===== src/rtl/fir_pkg.sv =====
// rtl/fir_pkg.sv - shared constants and helpers for the FIR filter
package fir_pkg;

  localparam string FIR_TYPE_NORMAL     = "NORMAL";
  localparam string FIR_TYPE_TRANSPOSED = "TRANSPOSED";

  // Full-precision accumulator width: product width plus growth for N terms
  function automatic int fir_acc_width(input int width_x, input int width_b, input int n);
    return width_x + width_b + $clog2(n);
  endfunction

endpackage


===== src/rtl/fir_tap.sv =====
// rtl/fir_tap.sv - one FIR tap: signed multiply plus its tap register
module fir_tap #(
  parameter int                        WIDTH_X    = 4,
  parameter int                        WIDTH_B    = 4,
  parameter int                        WIDTH_A    = 10,
  parameter logic signed [WIDTH_B-1:0] COEF       = '0,
  parameter bit                        TRANSPOSED = 1'b0
) (
  input  logic                      clk,
  input  logic                      rstn,
  input  logic signed [WIDTH_X-1:0] x_in,
  input  logic signed [WIDTH_A-1:0] sum_in,
  output logic signed [WIDTH_X-1:0] x_out,
  output logic signed [WIDTH_A-1:0] sum_out
);

  localparam int WIDTH_P = WIDTH_X + WIDTH_B;

  logic signed [WIDTH_X-1:0] mult_x;
  logic signed [WIDTH_P-1:0] prod;
  logic signed [WIDTH_A-1:0] prod_ext;

  // Signed x signed product, sign-extended to the accumulator width
  always_comb begin
    prod     = WIDTH_P'(mult_x) * WIDTH_P'(COEF);
    prod_ext = WIDTH_A'(prod);
  end

  if (TRANSPOSED) begin : g_transposed
    logic signed [WIDTH_A-1:0] acc_d;
    logic signed [WIDTH_A-1:0] acc_q;

    assign mult_x  = x_in;
    assign x_out   = x_in;
    assign sum_out = acc_q;

    // Next partial sum: this tap's product plus the downstream partial sum
    always_comb begin
      acc_d = sum_in + prod_ext;
    end

    // Partial-sum register, cleared asynchronously
    always_ff @(posedge clk or posedge rstn) begin
      if (rstn) acc_q <= '0;
      else      acc_q <= acc_d;
    end
  end else begin : g_normal
    logic signed [WIDTH_X-1:0] x_d;
    logic signed [WIDTH_X-1:0] x_q;

    assign mult_x  = x_q;
    assign x_out   = x_q;
    assign sum_out = sum_in + prod_ext;

    // Delay-line stage takes the previous stage's sample
    always_comb begin
      x_d = x_in;
    end

    // Delay-line register, cleared asynchronously
    always_ff @(posedge clk or posedge rstn) begin
      if (rstn) x_q <= '0;
      else      x_q <= x_d;
    end
  end

endmodule


===== src/rtl/fir_filter.sv =====
// rtl/fir_filter.sv - N-tap FIR filter, direct or transposed form
module fir_filter
  import fir_pkg::*;
#(
  parameter int                        N       = 4,
  parameter string                     TYPE    = "NORMAL",
  parameter int                        WIDTH_X = 4,
  parameter int                        WIDTH_B = 4,
  parameter int                        WIDTH_Y = WIDTH_X + WIDTH_B,
  parameter logic signed [WIDTH_B-1:0] B [N]   = '{WIDTH_B'(1), WIDTH_B'(2), WIDTH_B'(3), WIDTH_B'(4)}
) (
  input  logic                      clk,
  input  logic                      rstn,
  input  logic signed [WIDTH_X-1:0] x,
  output logic signed [WIDTH_Y-1:0] y
);

  localparam int WIDTH_A       = fir_acc_width(WIDTH_X, WIDTH_B, N);
  localparam bit IS_TRANSPOSED = (TYPE == FIR_TYPE_TRANSPOSED);

  if (TYPE != FIR_TYPE_NORMAL && TYPE != FIR_TYPE_TRANSPOSED) begin : g_bad_type
    $error("fir_filter: TYPE must be NORMAL or TRANSPOSED");
  end

  logic signed [WIDTH_X-1:0] x_chain   [N+1];
  logic signed [WIDTH_A-1:0] sum_chain [N+1];
  logic signed [WIDTH_Y-1:0] acc_fit;
  logic                      unused_tail;

  assign sum_chain[N] = '0;
  assign unused_tail  = ^x_chain[N];

  for (genvar i = 0; i < N; i++) begin : g_tap
    fir_tap #(
      .WIDTH_X   (WIDTH_X),
      .WIDTH_B   (WIDTH_B),
      .WIDTH_A   (WIDTH_A),
      .COEF      (B[i]),
      .TRANSPOSED(IS_TRANSPOSED)
    ) u_tap (
      .clk    (clk),
      .rstn   (rstn),
      .x_in   (x_chain[i]),
      .sum_in (sum_chain[i+1]),
      .x_out  (x_chain[i+1]),
      .sum_out(sum_chain[i])
    );
  end

  // Fit the full-precision sum to the output: wrap when narrower, sign-extend when wider
  if (WIDTH_Y <= WIDTH_A) begin : g_trunc
    assign acc_fit = sum_chain[0][WIDTH_Y-1:0];
    if (WIDTH_Y < WIDTH_A) begin : g_drop
      logic unused_msbs;
      assign unused_msbs = ^sum_chain[0][WIDTH_A-1:WIDTH_Y];
    end
  end else begin : g_extend
    assign acc_fit = {{(WIDTH_Y-WIDTH_A){sum_chain[0][WIDTH_A-1]}}, sum_chain[0]};
  end

  if (IS_TRANSPOSED) begin : g_transposed
    logic signed [WIDTH_X-1:0] x_d;
    logic signed [WIDTH_X-1:0] x_q;

    // The input register supplies the extra cycle so both forms share the same latency
    assign x_chain[0] = x_q;
    assign y          = acc_fit;

    // Sample the input every edge
    always_comb begin
      x_d = x;
    end

    // Input register, cleared asynchronously
    always_ff @(posedge clk or posedge rstn) begin
      if (rstn) x_q <= '0;
      else      x_q <= x_d;
    end
  end else begin : g_normal
    logic signed [WIDTH_Y-1:0] y_d;
    logic signed [WIDTH_Y-1:0] y_q;

    assign x_chain[0] = x;
    assign y          = y_q;

    // Output register captures the adder result over the delay line
    always_comb begin
      y_d = acc_fit;
    end

    // Output register, cleared asynchronously
    always_ff @(posedge clk or posedge rstn) begin
      if (rstn) y_q <= '0;
      else      y_q <= y_d;
    end
  end

endmodule


===== config.mk =====
export PLATFORM = ihp-sg13g2
export DESIGN_NAME = fir_filter
export DESIGN_NICKNAME = d
export VERILOG_FILES = /design/src/rtl/fir_pkg.sv /design/src/rtl/fir_tap.sv /design/src/rtl/fir_filter.sv
export SDC_FILE = /design/constraint.sdc
export NUM_CORES = 1
export LEC_CHECK = 0
export BUFFER_PORTS_ARGS = -buffer_cell sg13g2_buf_2
export CAP_MARGIN = 20
export CORE_ASPECT_RATIO = 1.1
export CORE_MARGIN = 30
export CORE_UTILIZATION = 50
export CTS_BUF_LIST = sg13g2_buf_4 sg13g2_buf_8
export DETAILED_ROUTE_END_ITERATION = 10
export GPL_TIMING_DRIVEN = 0
export PLACE_DENSITY = 0.71
export RECOVER_POWER = 100
export REMOVE_ABC_BUFFERS = 1
export SLEW_MARGIN = 20
export SYNTH_ARGS = -nofsm -noshare
export SYNTH_HDL_FRONTEND = slang
export SYNTH_SLANG_ARGS = --single-unit

===== constraint.sdc =====
create_clock -name clk -period 4.09 [get_ports clk]
set_input_delay 0.6135 -clock clk [delete_from_list [all_inputs] [get_ports clk]]
set_output_delay 0.6135 -clock clk [all_outputs]
set_load 0.005 [all_outputs]

==> flow_metrics.env, run 1 <==
export IMPL_whs_path_depth=0
export IMPL_rows=19
export IMPL_ff2ff_setup_slack_ns=2.31
export IMPL_grt_pass1_wl_mm=5.57
export IMPL_nFillCells=266
export IMPL_status="finished, final reports clean"
export IMPL_tap_cells=0
export IMPL_cts_root_buffer="buf_4"
export IMPL_synth_top_cell_area_share_pct=48.4
export IMPL_yosysSeqAreaShare_pct=48.4
export IMPL_seqCellArea_sq_um=1180
export IMPL_max_stage_delay_ns=0.23
export IMPL_skew_ns=0.00360
export IMPL_cp_required_ns=4.17
export IMPL_drive_above_1_share_pct=9.38
export IMPL_finalHoldViolCount=0
export IMPL_vias=919
export IMPL_r2r_end="y[6]$_DFF_PP0_"
export IMPL_wl_per_cell_um=21.0
export IMPL_setup_viol=0
export IMPL_vias_per_cell=5.74
export IMPL_cts_resized=0
export IMPL_tns_ns=0
export IMPL_r2r_cells=10
export IMPL_drv_fanout=0
export IMPL_drt_metal2_wl_mm=1.95
export IMPL_ctsHoldBuffers=0
export IMPL_h_tree_depth=2
export IMPL_holdCritPathClass="reg2reg"
export IMPL_die_x_um=126
export IMPL_worst_path_max_fanout=8
export IMPL_path_cells="buf_1, nand2_1, xnor2_1, xnor2_1, xor2_1, xor2_1, a21oi_1, nor2_1, mux2_1, nand3_1"
export IMPL_gp_congestion=0.497
export IMPL_postSynthCellCount=137
export IMPL_antenna_left=0
export IMPL_path_clk_slew_ns=0.04
export IMPL_antenna_found_initial=0
export IMPL_slowest_stage="dfrbpq_1"
export IMPL_power_uw=577
export IMPL_worst_setup_path_start_kind="flip-flop"
export IMPL_cts_buffer_depth=2
export IMPL_critPathLaunch="g_tap[2].u_tap.x_out[3]$_DFF_PP0_"
export IMPL_multi_input_area_sq_um=1120
export IMPL_syn_area_sq_um=2430
export IMPL_tightest_slew_ns=0.346
export IMPL_r2r_start="g_tap[2].u_tap.x_out[3]$_DFF_PP0_"
export IMPL_ys_ff_latch=24
export IMPL_synth_cell_type_count=28
export IMPL_clk_insertion_delay_late_ns=0.19
export IMPL_maxSlewViolCount=0
export IMPL_post_cts_repair_setup_buffers=0
export IMPL_period_needed_ns=1.78
export IMPL_maxSlewHeadroom_pct=86.2
export IMPL_drtPass1Iterations=4
export IMPL_postSynthAreaPerCell_sq_um=17.7
export IMPL_rsz0062_at_grt="false"
export IMPL_numClockSinks=24
export IMPL_area_delta_synth_final_pct=5.98
export IMPL_setup_worst_path_class="reg2reg"
export IMPL_post_route_util_pct=54.5
export IMPL_core_area_sq_um=4720
export IMPL_min_from="g_tap[1].u_tap.x_out[1]$_DFF_PP0_"
export IMPL_p_leak_nw=147
export IMPL_maxUsedRoutingLayer="Metal4"
export IMPL_synth_area_leader_cell="dfrbpq_1"
export IMPL_cts_tree="done"
export IMPL_dpl_hpwl_mm=2.67
export IMPL_arrival_ns=1.86
export IMPL_grt_ovfl_total=0
export IMPL_routed_wl_mm=3.36
export IMPL_io_pins=14
export IMPL_wl_metal4_um=57
export IMPL_grt_usage_pct=2.99
export IMPL_metal3_wirelength_mm=1.36
export IMPL_portBuffers=13
export IMPL_first_global_vias=962
export IMPL_fmax_mhz=560
export IMPL_whs_endpoint="g_tap[2].u_tap.x_out[1]$_DFF_PP0_"
export IMPL_drv_cap=0
export IMPL_p_per_area_nw_per_um2=224
export IMPL_drc=0
export IMPL_synthTopCellsByArea="dfrbpq_1 48%, xnor2_1 9.0%, xor2_1 6.0%"
export IMPL_critPathTopFamily="XOR/XNOR gates"
export IMPL_dieHeight_um=133
export IMPL_start_util_pct=51.4
export IMPL_diodes=0
export IMPL_nNetsFinal=168
export IMPL_die_area_sq_um=16800
export IMPL_peakVddDrop_mv=0.916
export IMPL_drtIter0Drc=60
export IMPL_synth_warnings=1
export IMPL_end_kind="flip-flop"
export IMPL_grt_max_degree=9
export IMPL_fin_crit_sh_pct=43.6
export IMPL_cts_buffers=5
export IMPL_path_buf_inv=1
[cells in the mapped netlist]
library cell / number
mux2_1: 1
xnor2_1: 15
a21o_1: 6
dfrbpq_1: 24
o21ai_1: 9
a21oi_2: 2
a221oi_1: 2
buf_4: 1
or3_1: 2
nand3_1: 6
and2_1: 3
or2_2: 1
or3_2: 1
inv_1: 6
nand3b_1: 2
nor2_2: 2
nand2b_1: 7
nand2b_2: 1
a21oi_1: 6
nor2_1: 6
buf_8: 3
nand4_1: 1
xor2_1: 10
buf_2: 1
nand2_1: 9
nor3_1: 2
a22oi_1: 3
nor2b_1: 5
[metal layers]
| layer | GRT usage (%) | vias to the layer above |
|---|---|---|
| Metal1 | - | 532 |
| Metal2 | 7.79 | 380 |
| Metal3 | 4.52 | 7 |
| Metal4 | 0 | 0 |
| Metal5 | 0 | - |
[cell usage in the layout, fill, tap and decap left out]
cell      count
a21o_1        6
nand3_1       6
xnor2_1      15
or3_2         1
mux2_1        1
nor3_1        2
nand4_1       1
nand2b_1      7
and2_1        3
a221oi_1      2
buf_4         5
a21oi_1       7
a22oi_1       3
a21oi_2       1
nor2_1        7
buf_2         5
nor2_2        1
inv_1         6
or2_2         1
buf_1        18
nand3b_1      2
xor2_1       10
or3_1         2
o21ai_1       9
nor2b_1       5
nand2b_2      1
dfrbpq_1     24
nand2_1       9
[flip-flops by register name (all words and copies together) (netlist names)]
name,cells
y,8
g_tap.u_tap.x_out,16
[final cells by class]
cell class	count	share of cell area [%]
clock buffers	5	2.82
inverters	6	1.27
multi-input cells	102	43.4
flip-flops and latches	24	45.7
repair buffers	23	6.84
[cell families after synthesis]
| kind of cell | Yosys count | share of synthesized area, % |
|---|---|---|
| simple gates | 48 | 18.2 |
| compound gates | 28 | 12.5 |
| xor+xnor | 25 | 14.9 |
| flops | 24 | 48.4 |
| buf+inv | 11 | 5.23 |
| mux | 1 | 0.747 |
[worst reg2reg max path, stage delays in order (launching register included)]
cell,delay (ns)
dfrbpq_1,0.23
buf_1,0.17
nand2_1,0.12
xnor2_1,0.13
xnor2_1,0.13
xor2_1,0.15
xor2_1,0.20
a21oi_1,0.14
nor2_1,0.17
mux2_1,0.20
nand3_1,0.04
[how the worst max path moves through the flow]
stage | to | slack (ns) | depth (start not counted)
global route | y[6]$_DFF_PP0_ | 2.13 | 10
detailed placement | y[6]$_DFF_PP0_ | 2.38 | 10
finish | y[6]$_DFF_PP0_ | 2.31 | 10
global placement | y[6]$_DFF_PP0_ | 2.48 | 9
CTS | y[6]$_DFF_PP0_ | 2.36 | 10
floorplan | y[6]$_DFF_PP0_ | 2.62 | 9
[per-stage QoR]
stage	instances	area [sq um]	hold slack (ns)	setup slack (ns)
6_report	160	2570	0.230	2.31
3_3_place_gp	145	2450	0.219	2.48
2_1_floorplan	132	2330	0.211	2.62
5_1_grt	160	2570	0.246	2.13
3_5_place_dp	155	2520	0.223	2.38
4_1_cts	160	2600	0.232	2.36
[power by group]
part           switching [mW]  total, mW  internal (mW)
sequential            0.00824      0.366          0.357
combinational          0.0621      0.119         0.0571
clock                  0.0472     0.0924         0.0450
total                   0.118      0.577          0.460
(Power assumes the default switching activity.)
==> inputs of run 2 (changes only) <==
Clock period 4.09 ns to 1.8 ns, I/O delays scaled along.
==> flow_metrics.env, run 2 (same netlist as run 1, synthesis figures left out) <==
export IMPL_status="finished, final reports clean"
export IMPL_max_stage_delay_ns=0.23
export IMPL_wl_per_cell_um=20.9
export IMPL_cts_buffer_depth=2
export IMPL_finalHoldViolCount=0
export IMPL_tightest_slew_ns=0.334
export IMPL_seqCellArea_sq_um=1180
export IMPL_diodes=0
export IMPL_start_util_pct=51.4
export IMPL_rows=19
export IMPL_drtPass1Iterations=3
export IMPL_cts_tree="done"
export IMPL_min_from="x[1]"
export IMPL_nNetsFinal=169
export IMPL_rsz0062_at_grt="false"
export IMPL_vias_per_cell=5.75
export IMPL_holdCritPathClass="in2reg"
export IMPL_h_tree_depth=2
export IMPL_setup_viol=0
export IMPL_critPathTopFamily="XOR/XNOR gates"
export IMPL_layout_cells_most_common_list="24 x dfrbpq_1, 18 x buf_1, 15 x xnor2_1, 10 x xor2_1"
export IMPL_r2r_start="g_tap[2].u_tap.x_out[3]$_DFF_PP0_"
export IMPL_cp_required_ns=1.88
export IMPL_tap_cells=0
export IMPL_fmax_mhz=606
export IMPL_drv_fanout=0
export IMPL_die_area_sq_um=16800
export IMPL_vias=925
export IMPL_dpl_hpwl_mm=2.67
export IMPL_grt_ovfl_total=0
export IMPL_finalNonFillerCells=161
export IMPL_grt_usage_pct=2.99
export IMPL_largest_reg_flops=16
export IMPL_cts_root_buffer="buf_4"
export IMPL_clk_insertion_delay_late_ns=0.19
export IMPL_arrival_ns=1.73
export IMPL_skew_ns=0.00518
export IMPL_end_kind="flip-flop"
export IMPL_die_x_um=126
export IMPL_p_leak_nw=146
export IMPL_numClockSinks=24
export IMPL_path_cells="buf_2, nand2_1, xnor2_1, xnor2_1, xor2_1, xor2_1, a21oi_2, or2_2, or3_1, nand3_1"
export IMPL_tns_ns=0
export IMPL_setup_worst_path_class="reg2reg"
export IMPL_cts_buffers=5
export IMPL_final_common_cell="dfrbpq_1"
export IMPL_drc=0
export IMPL_peakVddDrop_mv=2.09
export IMPL_p_per_area_nw_per_um2=509
export IMPL_worst_path_max_fanout=8
export IMPL_nFillCells=265
export IMPL_path_buf_inv=1
export IMPL_core_area_sq_um=4720
export IMPL_antenna_found_initial=0
export IMPL_antenna_left=0
export IMPL_drive_above_1_share_pct=11.2
export IMPL_worst_setup_path_start_kind="flip-flop"
export IMPL_maxSlewViolCount=0
export IMPL_gp_congestion=0.497
export IMPL_maxSlewHeadroom_pct=86.7
export IMPL_drtIter0Drc=50
export IMPL_routed_wl_mm=3.37
export IMPL_portBuffers=13
export IMPL_path_clk_slew_ns=0.05
export IMPL_ctsHoldBuffers=0
export IMPL_grt_pass1_wl_mm=5.57
export IMPL_dieHeight_um=133
export IMPL_period_needed_ns=1.65
export IMPL_grt_max_degree=9
export IMPL_critPathLaunch="g_tap[2].u_tap.x_out[3]$_DFF_PP0_"
export IMPL_multi_input_area_sq_um=1120
export IMPL_first_global_vias=962
export IMPL_io_pins=14
export IMPL_drv_cap=0
export IMPL_placed_cells=155
export IMPL_slowest_stage="dfrbpq_1"
export IMPL_area_delta_synth_final_pct=6.73
export IMPL_fin_crit_sh_pct=91.6
[run 2: cell type report]
| cell class | instances | area share (%) |
|---|---|---|
| Inverter | 6 | 1.26 |
| Timing Repair Buffer | 24 | 7.14 |
| Clock buffer | 5 | 2.80 |
| Multi-Input combinational cell | 102 | 43.4 |
| Sequential cell | 24 | 45.4 |
[run 2: power breakdown]
part	switching (mW)	total [mW]	internal [mW]
clock network	0.107	0.209	0.102
logic	0.144	0.278	0.134
registers	0.0188	0.831	0.812
[run 2: final timing paths]
| kind | end | slack (ns) | cells past startpoint |
|---|---|---|---|
| worst max-delay path | y[6]$_DFF_PP0_ | 0.15 | 10 |
| worst min-delay path | g_tap[0].u_tap.x_out[1]$_DFF_PP0_ | 0.17 | 1 |
| worst max register to register | y[6]$_DFF_PP0_ | 0.15 | 10 |
| worst min register to register | g_tap[2].u_tap.x_out[1]$_DFF_PP0_ | 0.23 | 0 |
| max in group asynchronous | g_tap[3].u_tap.x_out[1]$_DFF_PP0_ | 1.07 | 4 |
| min in group asynchronous | y[6]$_DFF_PP0_ | 0.45 | 3 |
[run 2: what timing repair did]
item                       4_1_cts  5_1_grt
setup buffers                    0        1
hold endpoints to repair         0        0
resized for setup                0        1
setup endpoints to repair        0        2
[run 2: per-layer routing]
| metal | global-route usage [%] | share of wire (%) | up-vias | wire length (um) |
|---|---|---|---|---|
| Metal5 | 0 | 0 | - | 0 |
| Metal4 | 0 | 1.4 | 0 | 46 |
| Metal3 | 4.52 | 40 | 7 | 1350 |
| Metal2 | 7.79 | 59 | 384 | 1970 |
| Metal1 | - | - | 534 | - |
[run 2: stage by stage]
| stage | hold slack [ns] | setup slack [ns] | power, mW | utilization [%] | area [sq um] |
|---|---|---|---|---|---|
| 2_1_floorplan | 0.211 | 0.333 | 1.04 | - | 2330 |
| 3_3_place_gp | 0.219 | 0.194 | 1.12 | 51.9 | 2450 |
| 3_5_place_dp | 0.223 | 0.0942 | 1.13 | 53.4 | 2520 |
| 4_1_cts | 0.158 | 0.0704 | 1.34 | 55.0 | 2600 |
| 5_1_grt | 0.148 | 0.00732 | 1.38 | 54.9 | 2590 |
| 6_report | 0.166 | 0.151 | 1.32 | 54.9 | 2590 |
